===== config.mk =====
export PLATFORM = asap7
export DESIGN_NAME = beep_player_flat
export DESIGN_NICKNAME = d
export VERILOG_FILES = /design/src/rtl/beep_player_if.sv /design/src/rtl/beep_player.sv /design/src/flat_wrapper.sv
export SDC_FILE = /design/constraint.sdc
export NUM_CORES = 1
export LEC_CHECK = 0
export ABC_AREA = 0
export BUFFER_PORTS_ARGS = -buffer_cell BUFx2_ASAP7_75t_R
export CORE_AREA = 1 1 11.1 10.3
export CORNER = BC
export DETAILED_ROUTE_END_ITERATION = 12
export DIE_AREA = 0 0 12.1 11.3
export PLACE_DENSITY = 0.84
export SLEW_MARGIN = 10
export SYNTH_ARGS = -nofsm -noshare
export SYNTH_HDL_FRONTEND = slang
export SYNTH_SLANG_ARGS = --single-unit

===== constraint.sdc =====
# times in ps, capacitances in fF
create_clock -name sys_clk -period 800 [get_ports sys_clk]
set_input_delay 160 -clock sys_clk [delete_from_list [all_inputs] [get_ports sys_clk]]
set_output_delay 160 -clock sys_clk [all_outputs]
set_load 1 [all_outputs]

===== src/rtl/beep_player_if.sv =====
// ============================================================================
// Module      : beep_player_if
// Description : Beat-index input and buzzer/status outputs of beep_player.
// Revision    : 1.0 - initial release
// ============================================================================
`default_nettype none

interface beep_player_if;
  logic [8:0] pitch_num;
  logic       mute;
  logic       beep;
  logic [4:0] note_code;
  logic       note_valid;
  logic       song_end;

  modport master (
    output pitch_num,
    output mute,
    input  beep,
    input  note_code,
    input  note_valid,
    input  song_end
  );

  modport slave (
    input  pitch_num,
    input  mute,
    output beep,
    output note_code,
    output note_valid,
    output song_end
  );
endinterface

`default_nettype wire


===== src/rtl/beep_player.sv =====
// ============================================================================
// Module      : beep_player
// Description : Maps beat index to a note through a score ROM and drives a
//               50%-duty square wave at that pitch. Optional NOTE_GAP_EN
//               inserts GAP_CYC silent cycles at every note change.
// Revision    : 1.0 - initial release
// ============================================================================
`default_nettype none

module beep_player #(
  parameter int CLK_FREQ = 50_000_000,
  parameter int SONG_LEN = 256,
  parameter int GAP_CYC  = 250_000
) (
  input  wire logic     sys_clk,
  input  wire logic     sys_rst,
  beep_player_if.slave  bus
);

`ifdef NOTE_GAP_EN
  typedef enum logic [1:0] {
    S_LOAD = 2'd0,
    S_GAP  = 2'd1,
    S_TONE = 2'd2,
    S_REST = 2'd3
  } state_t;
`else
  typedef enum logic [1:0] {
    S_LOAD = 2'd0,
    S_TONE = 2'd2,
    S_REST = 2'd3
  } state_t;
`endif

  localparam logic [8:0] c_beat_mask = 9'(SONG_LEN - 1);

  function automatic logic [23:0] f_half(input int freq);
    return 24'(CLK_FREQ / (2 * freq));
  endfunction

  state_t      r_state, w_state_next;
  logic [8:0]  r_pitch_q, w_pitch_next;
  logic [4:0]  r_note_code, w_note_next;
  logic [23:0] r_half_cnt, w_half_cnt_next;
  logic        r_tone, w_tone_next;
  logic        r_beep, w_beep_next;
  logic        r_note_valid, w_valid_next;
  logic        r_song_end, w_song_end_next;
  logic        w_chg;
  logic [8:0]  w_beat_q;
  logic [4:0]  w_rom_code;
  logic [23:0] w_half;
`ifdef NOTE_GAP_EN
  logic [23:0] r_gap_cnt, w_gap_cnt_next;
`endif

  assign w_chg    = (bus.pitch_num != r_pitch_q);
  assign w_beat_q = r_pitch_q & c_beat_mask;

  // Score: beat n plays code n+1 for the first 21 beats, rest afterwards.
  assign w_rom_code = (w_beat_q <= 9'd20) ? 5'(w_beat_q + 9'd1) : 5'd0;

  function automatic logic f_is_tone(input logic [4:0] code);
    return (code != 5'd0) && (code <= 5'd21);
  endfunction

  always_comb begin
    w_half = 24'd0;
    case (r_note_code)
      5'd1:  w_half = f_half(262);
      5'd2:  w_half = f_half(294);
      5'd3:  w_half = f_half(330);
      5'd4:  w_half = f_half(349);
      5'd5:  w_half = f_half(392);
      5'd6:  w_half = f_half(440);
      5'd7:  w_half = f_half(494);
      5'd8:  w_half = f_half(523);
      5'd9:  w_half = f_half(587);
      5'd10: w_half = f_half(659);
      5'd11: w_half = f_half(698);
      5'd12: w_half = f_half(784);
      5'd13: w_half = f_half(880);
      5'd14: w_half = f_half(988);
      5'd15: w_half = f_half(1047);
      5'd16: w_half = f_half(1175);
      5'd17: w_half = f_half(1319);
      5'd18: w_half = f_half(1397);
      5'd19: w_half = f_half(1568);
      5'd20: w_half = f_half(1760);
      5'd21: w_half = f_half(1976);
      default: w_half = 24'd0;
    endcase
  end

  always_ff @(posedge sys_clk or posedge sys_rst) begin
    if (sys_rst) r_state <= S_LOAD;
    else         r_state <= w_state_next;
  end

  always_comb begin
    w_state_next    = r_state;
    w_pitch_next    = r_pitch_q;
    w_note_next     = r_note_code;
    w_half_cnt_next = r_half_cnt;
    w_tone_next     = r_tone;
    w_beep_next     = 1'b0;
    w_song_end_next = 1'b0;
`ifdef NOTE_GAP_EN
    w_gap_cnt_next  = r_gap_cnt;
`endif
    // A new beat index overrides whatever the FSM was doing.
    if (w_chg) begin
      w_pitch_next    = bus.pitch_num;
      w_state_next    = S_LOAD;
      w_song_end_next = ((bus.pitch_num & c_beat_mask) == 9'd0);
    end else begin
      case (r_state)
        S_LOAD: begin
          w_note_next     = w_rom_code;
          w_half_cnt_next = 24'd0;
          w_tone_next     = 1'b0;
`ifdef NOTE_GAP_EN
          w_gap_cnt_next  = 24'd0;
          w_state_next    = S_GAP;
`else
          w_state_next    = f_is_tone(w_rom_code) ? S_TONE : S_REST;
`endif
        end
`ifdef NOTE_GAP_EN
        S_GAP: begin
          if (r_gap_cnt == 24'(GAP_CYC - 1)) begin
            w_gap_cnt_next = 24'd0;
            w_state_next   = f_is_tone(r_note_code) ? S_TONE : S_REST;
          end else begin
            w_gap_cnt_next = r_gap_cnt + 24'd1;
          end
        end
`endif
        S_TONE: begin
          if (r_half_cnt == w_half - 24'd1) begin
            w_half_cnt_next = 24'd0;
            w_tone_next     = ~r_tone;
          end else begin
            w_half_cnt_next = r_half_cnt + 24'd1;
          end
          // Mute gates only the pin so the tone phase is preserved.
          w_beep_next = w_tone_next & ~bus.mute;
        end
        S_REST: begin
          w_half_cnt_next = 24'd0;
          w_tone_next     = 1'b0;
        end
        default: w_state_next = S_LOAD;
      endcase
    end
    w_valid_next = (w_state_next == S_TONE);
  end

  always_ff @(posedge sys_clk or posedge sys_rst) begin
    if (sys_rst) begin
      r_pitch_q    <= 9'd0;
      r_note_code  <= 5'd0;
      r_half_cnt   <= 24'd0;
      r_tone       <= 1'b0;
      r_beep       <= 1'b0;
      r_note_valid <= 1'b0;
      r_song_end   <= 1'b0;
`ifdef NOTE_GAP_EN
      r_gap_cnt    <= 24'd0;
`endif
    end else begin
      r_pitch_q    <= w_pitch_next;
      r_note_code  <= w_note_next;
      r_half_cnt   <= w_half_cnt_next;
      r_tone       <= w_tone_next;
      r_beep       <= w_beep_next;
      r_note_valid <= w_valid_next;
      r_song_end   <= w_song_end_next;
`ifdef NOTE_GAP_EN
      r_gap_cnt    <= w_gap_cnt_next;
`endif
    end
  end

  assign bus.beep       = r_beep;
  assign bus.note_code  = r_note_code;
  assign bus.note_valid = r_note_valid;
  assign bus.song_end   = r_song_end;

endmodule

`default_nettype wire


===== src/flat_wrapper.sv =====
// flat-port wrapper written by rule: the top's interface ports become plain ports
module beep_player_flat 
#(
  parameter int CLK_FREQ = 50_000_000,
  parameter int SONG_LEN = 256,
  parameter int GAP_CYC  = 250_000
)
  (sys_clk, sys_rst, bus_pitch_num, bus_mute, bus_beep, bus_note_code, bus_note_valid, bus_song_end);
  beep_player_if bus_i ();
  input  wire logic sys_clk;
  input  wire logic sys_rst;
  input wire logic [$bits(bus_i.pitch_num)-1:0] bus_pitch_num;
  input wire logic [$bits(bus_i.mute)-1:0] bus_mute;
  output wire logic [$bits(bus_i.beep)-1:0] bus_beep;
  output wire logic [$bits(bus_i.note_code)-1:0] bus_note_code;
  output wire logic [$bits(bus_i.note_valid)-1:0] bus_note_valid;
  output wire logic [$bits(bus_i.song_end)-1:0] bus_song_end;
  assign bus_i.pitch_num = bus_pitch_num;
  assign bus_i.mute = bus_mute;
  assign bus_beep = bus_i.beep;
  assign bus_note_code = bus_i.note_code;
  assign bus_note_valid = bus_i.note_valid;
  assign bus_song_end = bus_i.song_end;
  beep_player #(.CLK_FREQ(CLK_FREQ), .SONG_LEN(SONG_LEN), .GAP_CYC(GAP_CYC)) u_core (.sys_clk(sys_clk), .sys_rst(sys_rst), .bus(bus_i));
endmodule

==> flow_summary_export.csv, run 1 <==
group,metric,value,unit
timing,hold_viol,0,
synthesis,synthSimpleGateAreaFrac,29.2,%
synthesis,synth_xor_area_share,8.20,%
routing,drtIter0Drc,98,
critical_path,arrival,274,ps
synthesis,synth_top_area_share,30.4,%
layout,syn2layout_area_growth,6.97,%
layout,n_antenna_cell,0,
die,die_width,12.1,um
routing,wire_per_inst,1.82,um
timing,relSlewSlack,39.9,%
critical_path,critPathMaxFanout,31,
place,dp_hpwl,728,um
clocking,numClockSinks,44,
die,num_rows,34,
synthesis,synth_seq_cells,44,
routing,vias_per_cell,7.36,
synthesis,synthArstFlopShare,100,%
timing,worst_slew_pin_slew,192,ps
timing,slew_violations,0,
global_routing,grt-ovfl-total,0,
synthesis,synthAdderAreaFrac,0.239,%
routing,route.detailed.drc,0,
clocking,cts_buffers,5,
routing,drt_pass1_iterations,4,
timing,timing.setup.tns,0,ps
layout,drive_above_1_share,27.5,%
clocking,clockBufferDepth,2,
routing,route.vias.total,3893,
clocking,postCtsHoldBufs,0,
clocking,cts_tree,"done",
critical_path,path_class,"flop to output pin",
job,cap_viol_max_count,0,
synthesis,synth_comb_area_leader,"simple AND/OR/NAND/NOR gates",
clocking,cts.reportedPaths.clkPinSlew,30,ps
clocking,cts-htree-levels,2,
global_routing,grt_pass1_wl,1610,um
timing,finalSetupViolations,0,
power,peakVddDrop,1.29,mV
timing,skew,4.75,ps
critical_path,cp-end-kind,"output pin",
clocking,clk_latency,41,ps
clocking,clockRootBuffer,"BUFx2",
layout,utilization,63.6,%
global_routing,grt_pass1_vias,3594,
global_routing,grt_max_degree,45,
timing,period_minus_slack,434,ps
die,initial_core_util,59.4,%
outcome,status,"finished, final reports clean",
synthesis,syn_inst,427,
synthesis,synth_ff_type,"DFFASRHQNx1",
synthesis,yosys.area.top_type,"DFFASRHQNx1",
routing,wirelength,965,um
layout,finalNetCount,472,
global_routing,grt_use_total,8.80,%
place,place_area,57.2,um^2
synthesis,synth.area.top_cells,"DFFASRHQNx1 30%, NAND2x1 5.9%, AO21x1 5.6%",
power,powerDensity,4220,nW/um^2
synthesis,synth_compound_area_share,24.3,%
critical_path,start_kind,"flop",
synthesis,syn-cell-area,54.8,um^2
layout,final_cell_mix,"44 x DFFASRHQNx1, 44 x TIEHIx1, 37 x NAND2x1",
place,place_congestion,0.550,
synthesis,syn_avg_cell_area,0.128,um^2
routing,ant_nets,0,
die,io_pins,20,
synthesis,synthDistinctLibCells,38,
min_path,hp-class,"flop to flop",
timing,min_period_over_period,54.3,%
die,dieArea,137,um^2
synthesis,ys_warn_count,1,
place,port-buffer-count,19,
synthesis,synth.yosys.seq_area_share,30.4,%
critical_path,required,640,ps
die,die_h,11.3,um
die,core_area,92.2,um^2
clocking,postCtsSetupRepairBufs,0,
timing,max_freq,2300,MHz
layout,fin_area,58.6,um^2
timing,rsz0062_at_grt,"no",
clocking,cts-resized-gates,0,
power,leakage,0.0360,uW
cell type report:
| type | instances | area (um^2) |
|---|---|---|
| Clock buffer | 8 | 1.01 |
| Fill cell | 517 | 33.6 |
| Inverter | 29 | 1.27 |
| Multi-Input combinational cell | 315 | 34.0 |
| Sequential cell | 44 | 16.7 |
| Tap cell | 68 | 1.98 |
| Tie cell | 44 | 1.92 |
| Timing Repair Buffer | 21 | 1.79 |
power breakdown:
part / leakage (uW) / total [uW] / switching, uW / internal [uW]
logic: 0.0300 / 92.0 / 40.7 / 51.3
clock network: 0.000826 / 58.1 / 27.0 / 31.1
registers: 0.00511 / 97.4 / 25.3 / 72.1
cells in the mapped netlist (all sizes together) (2+ instances only):
cell       instances
OAI21             20
OR3               25
AOI22              5
NOR2              17
AO22               2
OA21              15
DFFASRHQN         44
AOI221             2
AO221              3
OA211              8
AND2              20
OR5                3
AND3              15
OR2               18
AOI21             13
OR4               13
NAND2             37
OA31               2
XOR2              17
INV               29
AO31               2
AOI211             2
XNOR2             11
NAND3              4
AND5               5
OA22               2
OAI22              3
AO21              35
AND4              13
BUF               38
registers in the layout, indices dropped and copies added, names as in the netlist:
signal and cells:
u_core.bus.beep 1, u_core.bus.note_code 5, u_core.bus.note_valid 1, u_core.bus.song_end 1
u_core.r_half_cnt 24, u_core.r_pitch_q 9, u_core.r_state 2, u_core.r_tone 1
per-layer routing:
metal	up-vias	global-route usage, %	part of all wire, %	wire length [um]
M7	-	0	0	0
M6	0	0	0	0
M5	0	1.34	1.3	13
M1	1509	-	-	-
M4	22	1.68	9.1	88
M3	207	18.6	53	510
M2	2155	21.0	36	352
worst max-delay path, stage by stage, from the launching register on:
cell and delay, ps:
DFFASRHQNx1 120, INVx1 76, BUFx2 32
logic make-up (layout without fill, tap and decap cells):
kind of cell,Yosys count,after routing
AND/OR/NAND/NOR,171,171
AO/OA/AOI/OAI,115,115
buffers and inverters,67,58
flip-flops,44,44
XOR/XNOR,28,28
adder cells (fa/ha/maj),1,1
other,1,44
final timing paths:
check                                   startpoint                    end  slack [ps]  cells past startpoint
hold / removal                   u_core.r_state[1]      u_core.r_state[0]          42                      1
setup reg to reg           u_core.bus.note_code[4]        u_core.bus.beep         366                      9
min in group asynchronous                  sys_rst  u_core.bus.note_valid         133                      2
hold reg to reg                  u_core.r_state[1]      u_core.r_state[0]          42                      1
setup / recovery           u_core.bus.note_code[4]       bus_note_code[4]         366                      2
max in group asynchronous                  sys_rst   u_core.r_half_cnt[4]         611                      3
per-stage QoR:
stage	hold slack, ps	setup WS (ps)	std cells	total power, uW
after floorplan	40.4	424	470	183
after global placement	41.6	377	519	189
after detailed placement	42.3	374	519	190
after CTS	41.7	370	527	246
after global routing	42.8	358	529	255
final	41.9	366	529	247
(Power assumes the default switching activity.)
==> run 2, diff against run 1 <==
Settings changed: CORE_AREA 1 1 11.1 10.3 to 1 1 11.6 10.7, DIE_AREA 0 0 12.1 11.3 to 0 0 12.6 11.7, PLACE_DENSITY 0.84 to 0.81.
Clock period 800 ps to 380 ps, I/O delays scaled along.
==> run 2 against run 1 <==
Setup slack worse by 340 ps. Clock power rose by 50%. Via count is 3.2% higher. Register-to-register slack worse by 340 ps. Highest routed layer unchanged.
==> flow_summary_export.csv, run 2 (synthesis gave the netlist of run 1 again) <==
group,metric,value,unit
die,num_rows,35,
clocking,clk_latency,43,ps
timing,period_minus_slack,359,ps
critical_path,required,411,ps
timing,min_period_over_period,94.4,%
die,die_h,11.7,um
routing,wire_per_inst,1.89,um
timing,hold_viol,0,
routing,drt_pass1_iterations,4,
clocking,clockRootBuffer,"BUFx2",
global_routing,grt_max_degree,27,
place,port-buffer-count,19,
global_routing,grt_use_total,8.55,%
critical_path,timing.rr.end,"u_core.r_half_cnt[22]",
clocking,clockBufferDepth,2,
layout,final_cell_mix,"44 x DFFASRHQNx1, 44 x TIEHIx1, 37 x NAND2x1",
power,combPwrFrac,46.3,%
routing,route.detailed.drc,0,
min_path,holdPathStages,1,
global_routing,grt_pass1_wl,1700,um
clocking,cts_buffers,5,
critical_path,critPathMaxFanout,6,
layout,syn2layout_area_growth,7.98,%
clocking,cts-resized-gates,0,
timing,max_freq,2790,MHz
power,finalPower,490,uW
die,die_width,12.6,um
power,powerDensity,8280,nW/um^2
power,intPower,284,uW
timing,timing.setup.tns,0,ps
clocking,postCtsSetupRepairBufs,0,
die,dieArea,147,um^2
outcome,status,"finished, final reports clean",
timing,worst_slew_pin_slew,172,ps
place,pre_cts_slack,27.8,ps
routing,wirelength,1020,um
layout,utilization,59.5,%
layout,largest_reg_flops,24,
global_routing,grt-ovfl-total,0,
place,place_congestion,0.560,
power,power_frac_clock,17.8,%
min_path,hp-class,"input port to flop",
critical_path,path_class,"flop to flop",
layout,finalNetCount,484,
power,leakage,0.0366,uW
timing,finalSetupViolations,0,
clocking,cts.reportedPaths.clkPinSlew,33,ps
timing,rsz0062_at_grt,"no",
clocking,postCtsHoldBufs,0,
layout,layoutNonFillerInstCount,543,
global_routing,grt_pass1_vias,3757,
power,swShare,41.9,%
die,core_area,99.5,um^2
layout,fillers,487,
min_path,holdPathEnd,"u_core.r_pitch_q[1]",
die,initial_core_util,55.1,%
timing,relSlewSlack,46.3,%
timing,worst_slack,21.2,ps
place,placedCellCount,535,
layout,largest-register,"u_core.r_half_cnt",
routing,drtIter0Drc,95,
layout,n_antenna_cell,0,
routing,ant_nets,0,
routing,vias_per_cell,7.40,
clocking,cts_tree,"done",
place,dp_hpwl,782,um
power,net-switching-power,205,uW
critical_path,regToRegSetupSlack,21,ps
critical_path,r2r_start,"u_core.r_half_cnt[1]",
critical_path,cp-end-kind,"flop",
power,peakVddDrop,2.34,mV
timing,skew,5.15,ps
power,p_seq_share,35.9,%
job,cap_viol_max_count,0,
layout,drive_above_1_share,29.4,%
critical_path,arrival,389,ps
critical_path,reg2regPathDepth,9,
critical_path,start_kind,"flop",
min_path,min-delay-start,"bus_pitch_num[1]",
clocking,cts-htree-levels,2,
die,io_pins,20,
clocking,numClockSinks,44,
routing,route.vias.total,4019,
timing,slew_violations,0,
==> run 2: cell count changes in the layout (fill, tap and decap cells not counted), sizes merged <==
cell and change:
BUF +9, INV +3
==> run 2: critical path, stage by stage (launching register included) <==
cell	delay (ps)
DFFASRHQNx1	58
OR4x2	44
OR5x1	38
OR3x2	30
OR2x2	23
OR4x1	37
OR4x1	44
OR4x1	32
XOR2x2	26
AND2x4	13
==> run 2: worst max-delay path by stage <==
stage / slack [ps] / end / cells past startpoint / start
5_1_grt: 15 / u_core.r_half_cnt[22] / 9 / u_core.r_half_cnt[1]
3_3_place_gp: 32 / u_core.r_half_cnt[22] / 9 / u_core.r_half_cnt[3]
3_5_place_dp: 28 / u_core.r_half_cnt[22] / 9 / u_core.r_half_cnt[3]
2_1_floorplan: 35 / u_core.r_half_cnt[22] / 10 / u_core.r_half_cnt[0]
4_1_cts: 22 / u_core.r_half_cnt[22] / 9 / u_core.r_half_cnt[1]
6_report: 21 / u_core.r_half_cnt[22] / 9 / u_core.r_half_cnt[1]
==> run 2: cell type report <==
cell class	count	area [um^2]	share of cell area, %
Clock inverter	3	0.262	0.444
Sequential cell	44	16.7	28.2
Tie cell	44	1.92	3.25
Multi-Input combinational cell	315	34.0	57.4
Timing Repair Buffer	33	2.67	4.51
Clock buffer	5	0.365	0.616
Tap cell	70	2.04	3.45
Inverter	29	1.27	2.14
==> run 2: power by group through the flow <==
stage	Sequential (uW)	Combinational, uW	Clock, uW
2_1_floorplan	169	216	0
3_3_place_gp	179	222	0
3_5_place_dp	180	224	0
4_1_cts	176	225	88.6
5_1_grt	177	235	93.0
6_report	176	227	87.3
==> run 2: routing by layer <==
| metal | GRT usage (%) | share of wire [%] | routed length, um | up-vias |
|---|---|---|---|---|
| M7 | 0 | 0 | 0 | - |
| M6 | 0 | 0 | 0 | 0 |
| M5 | 1.55 | 1.7 | 17 | 0 |
| M4 | 1.73 | 9.3 | 95 | 21 |
| M3 | 18.7 | 54 | 551 | 255 |
| M2 | 19.3 | 35 | 360 | 2210 |
| M1 | - | - | - | 1533 |
==> run 2: per-stage QoR <==
| stage | cell area, um^2 | hold slack (ps) |
|---|---|---|
| after CTS | 59.2 | 29.2 |
| final | 59.2 | 29.6 |
| after floorplan | 56.7 | 40.4 |
| after detailed placement | 58.5 | 43.3 |
| after global placement | 58.5 | 41.4 |
| after global routing | 59.2 | 26.5 |
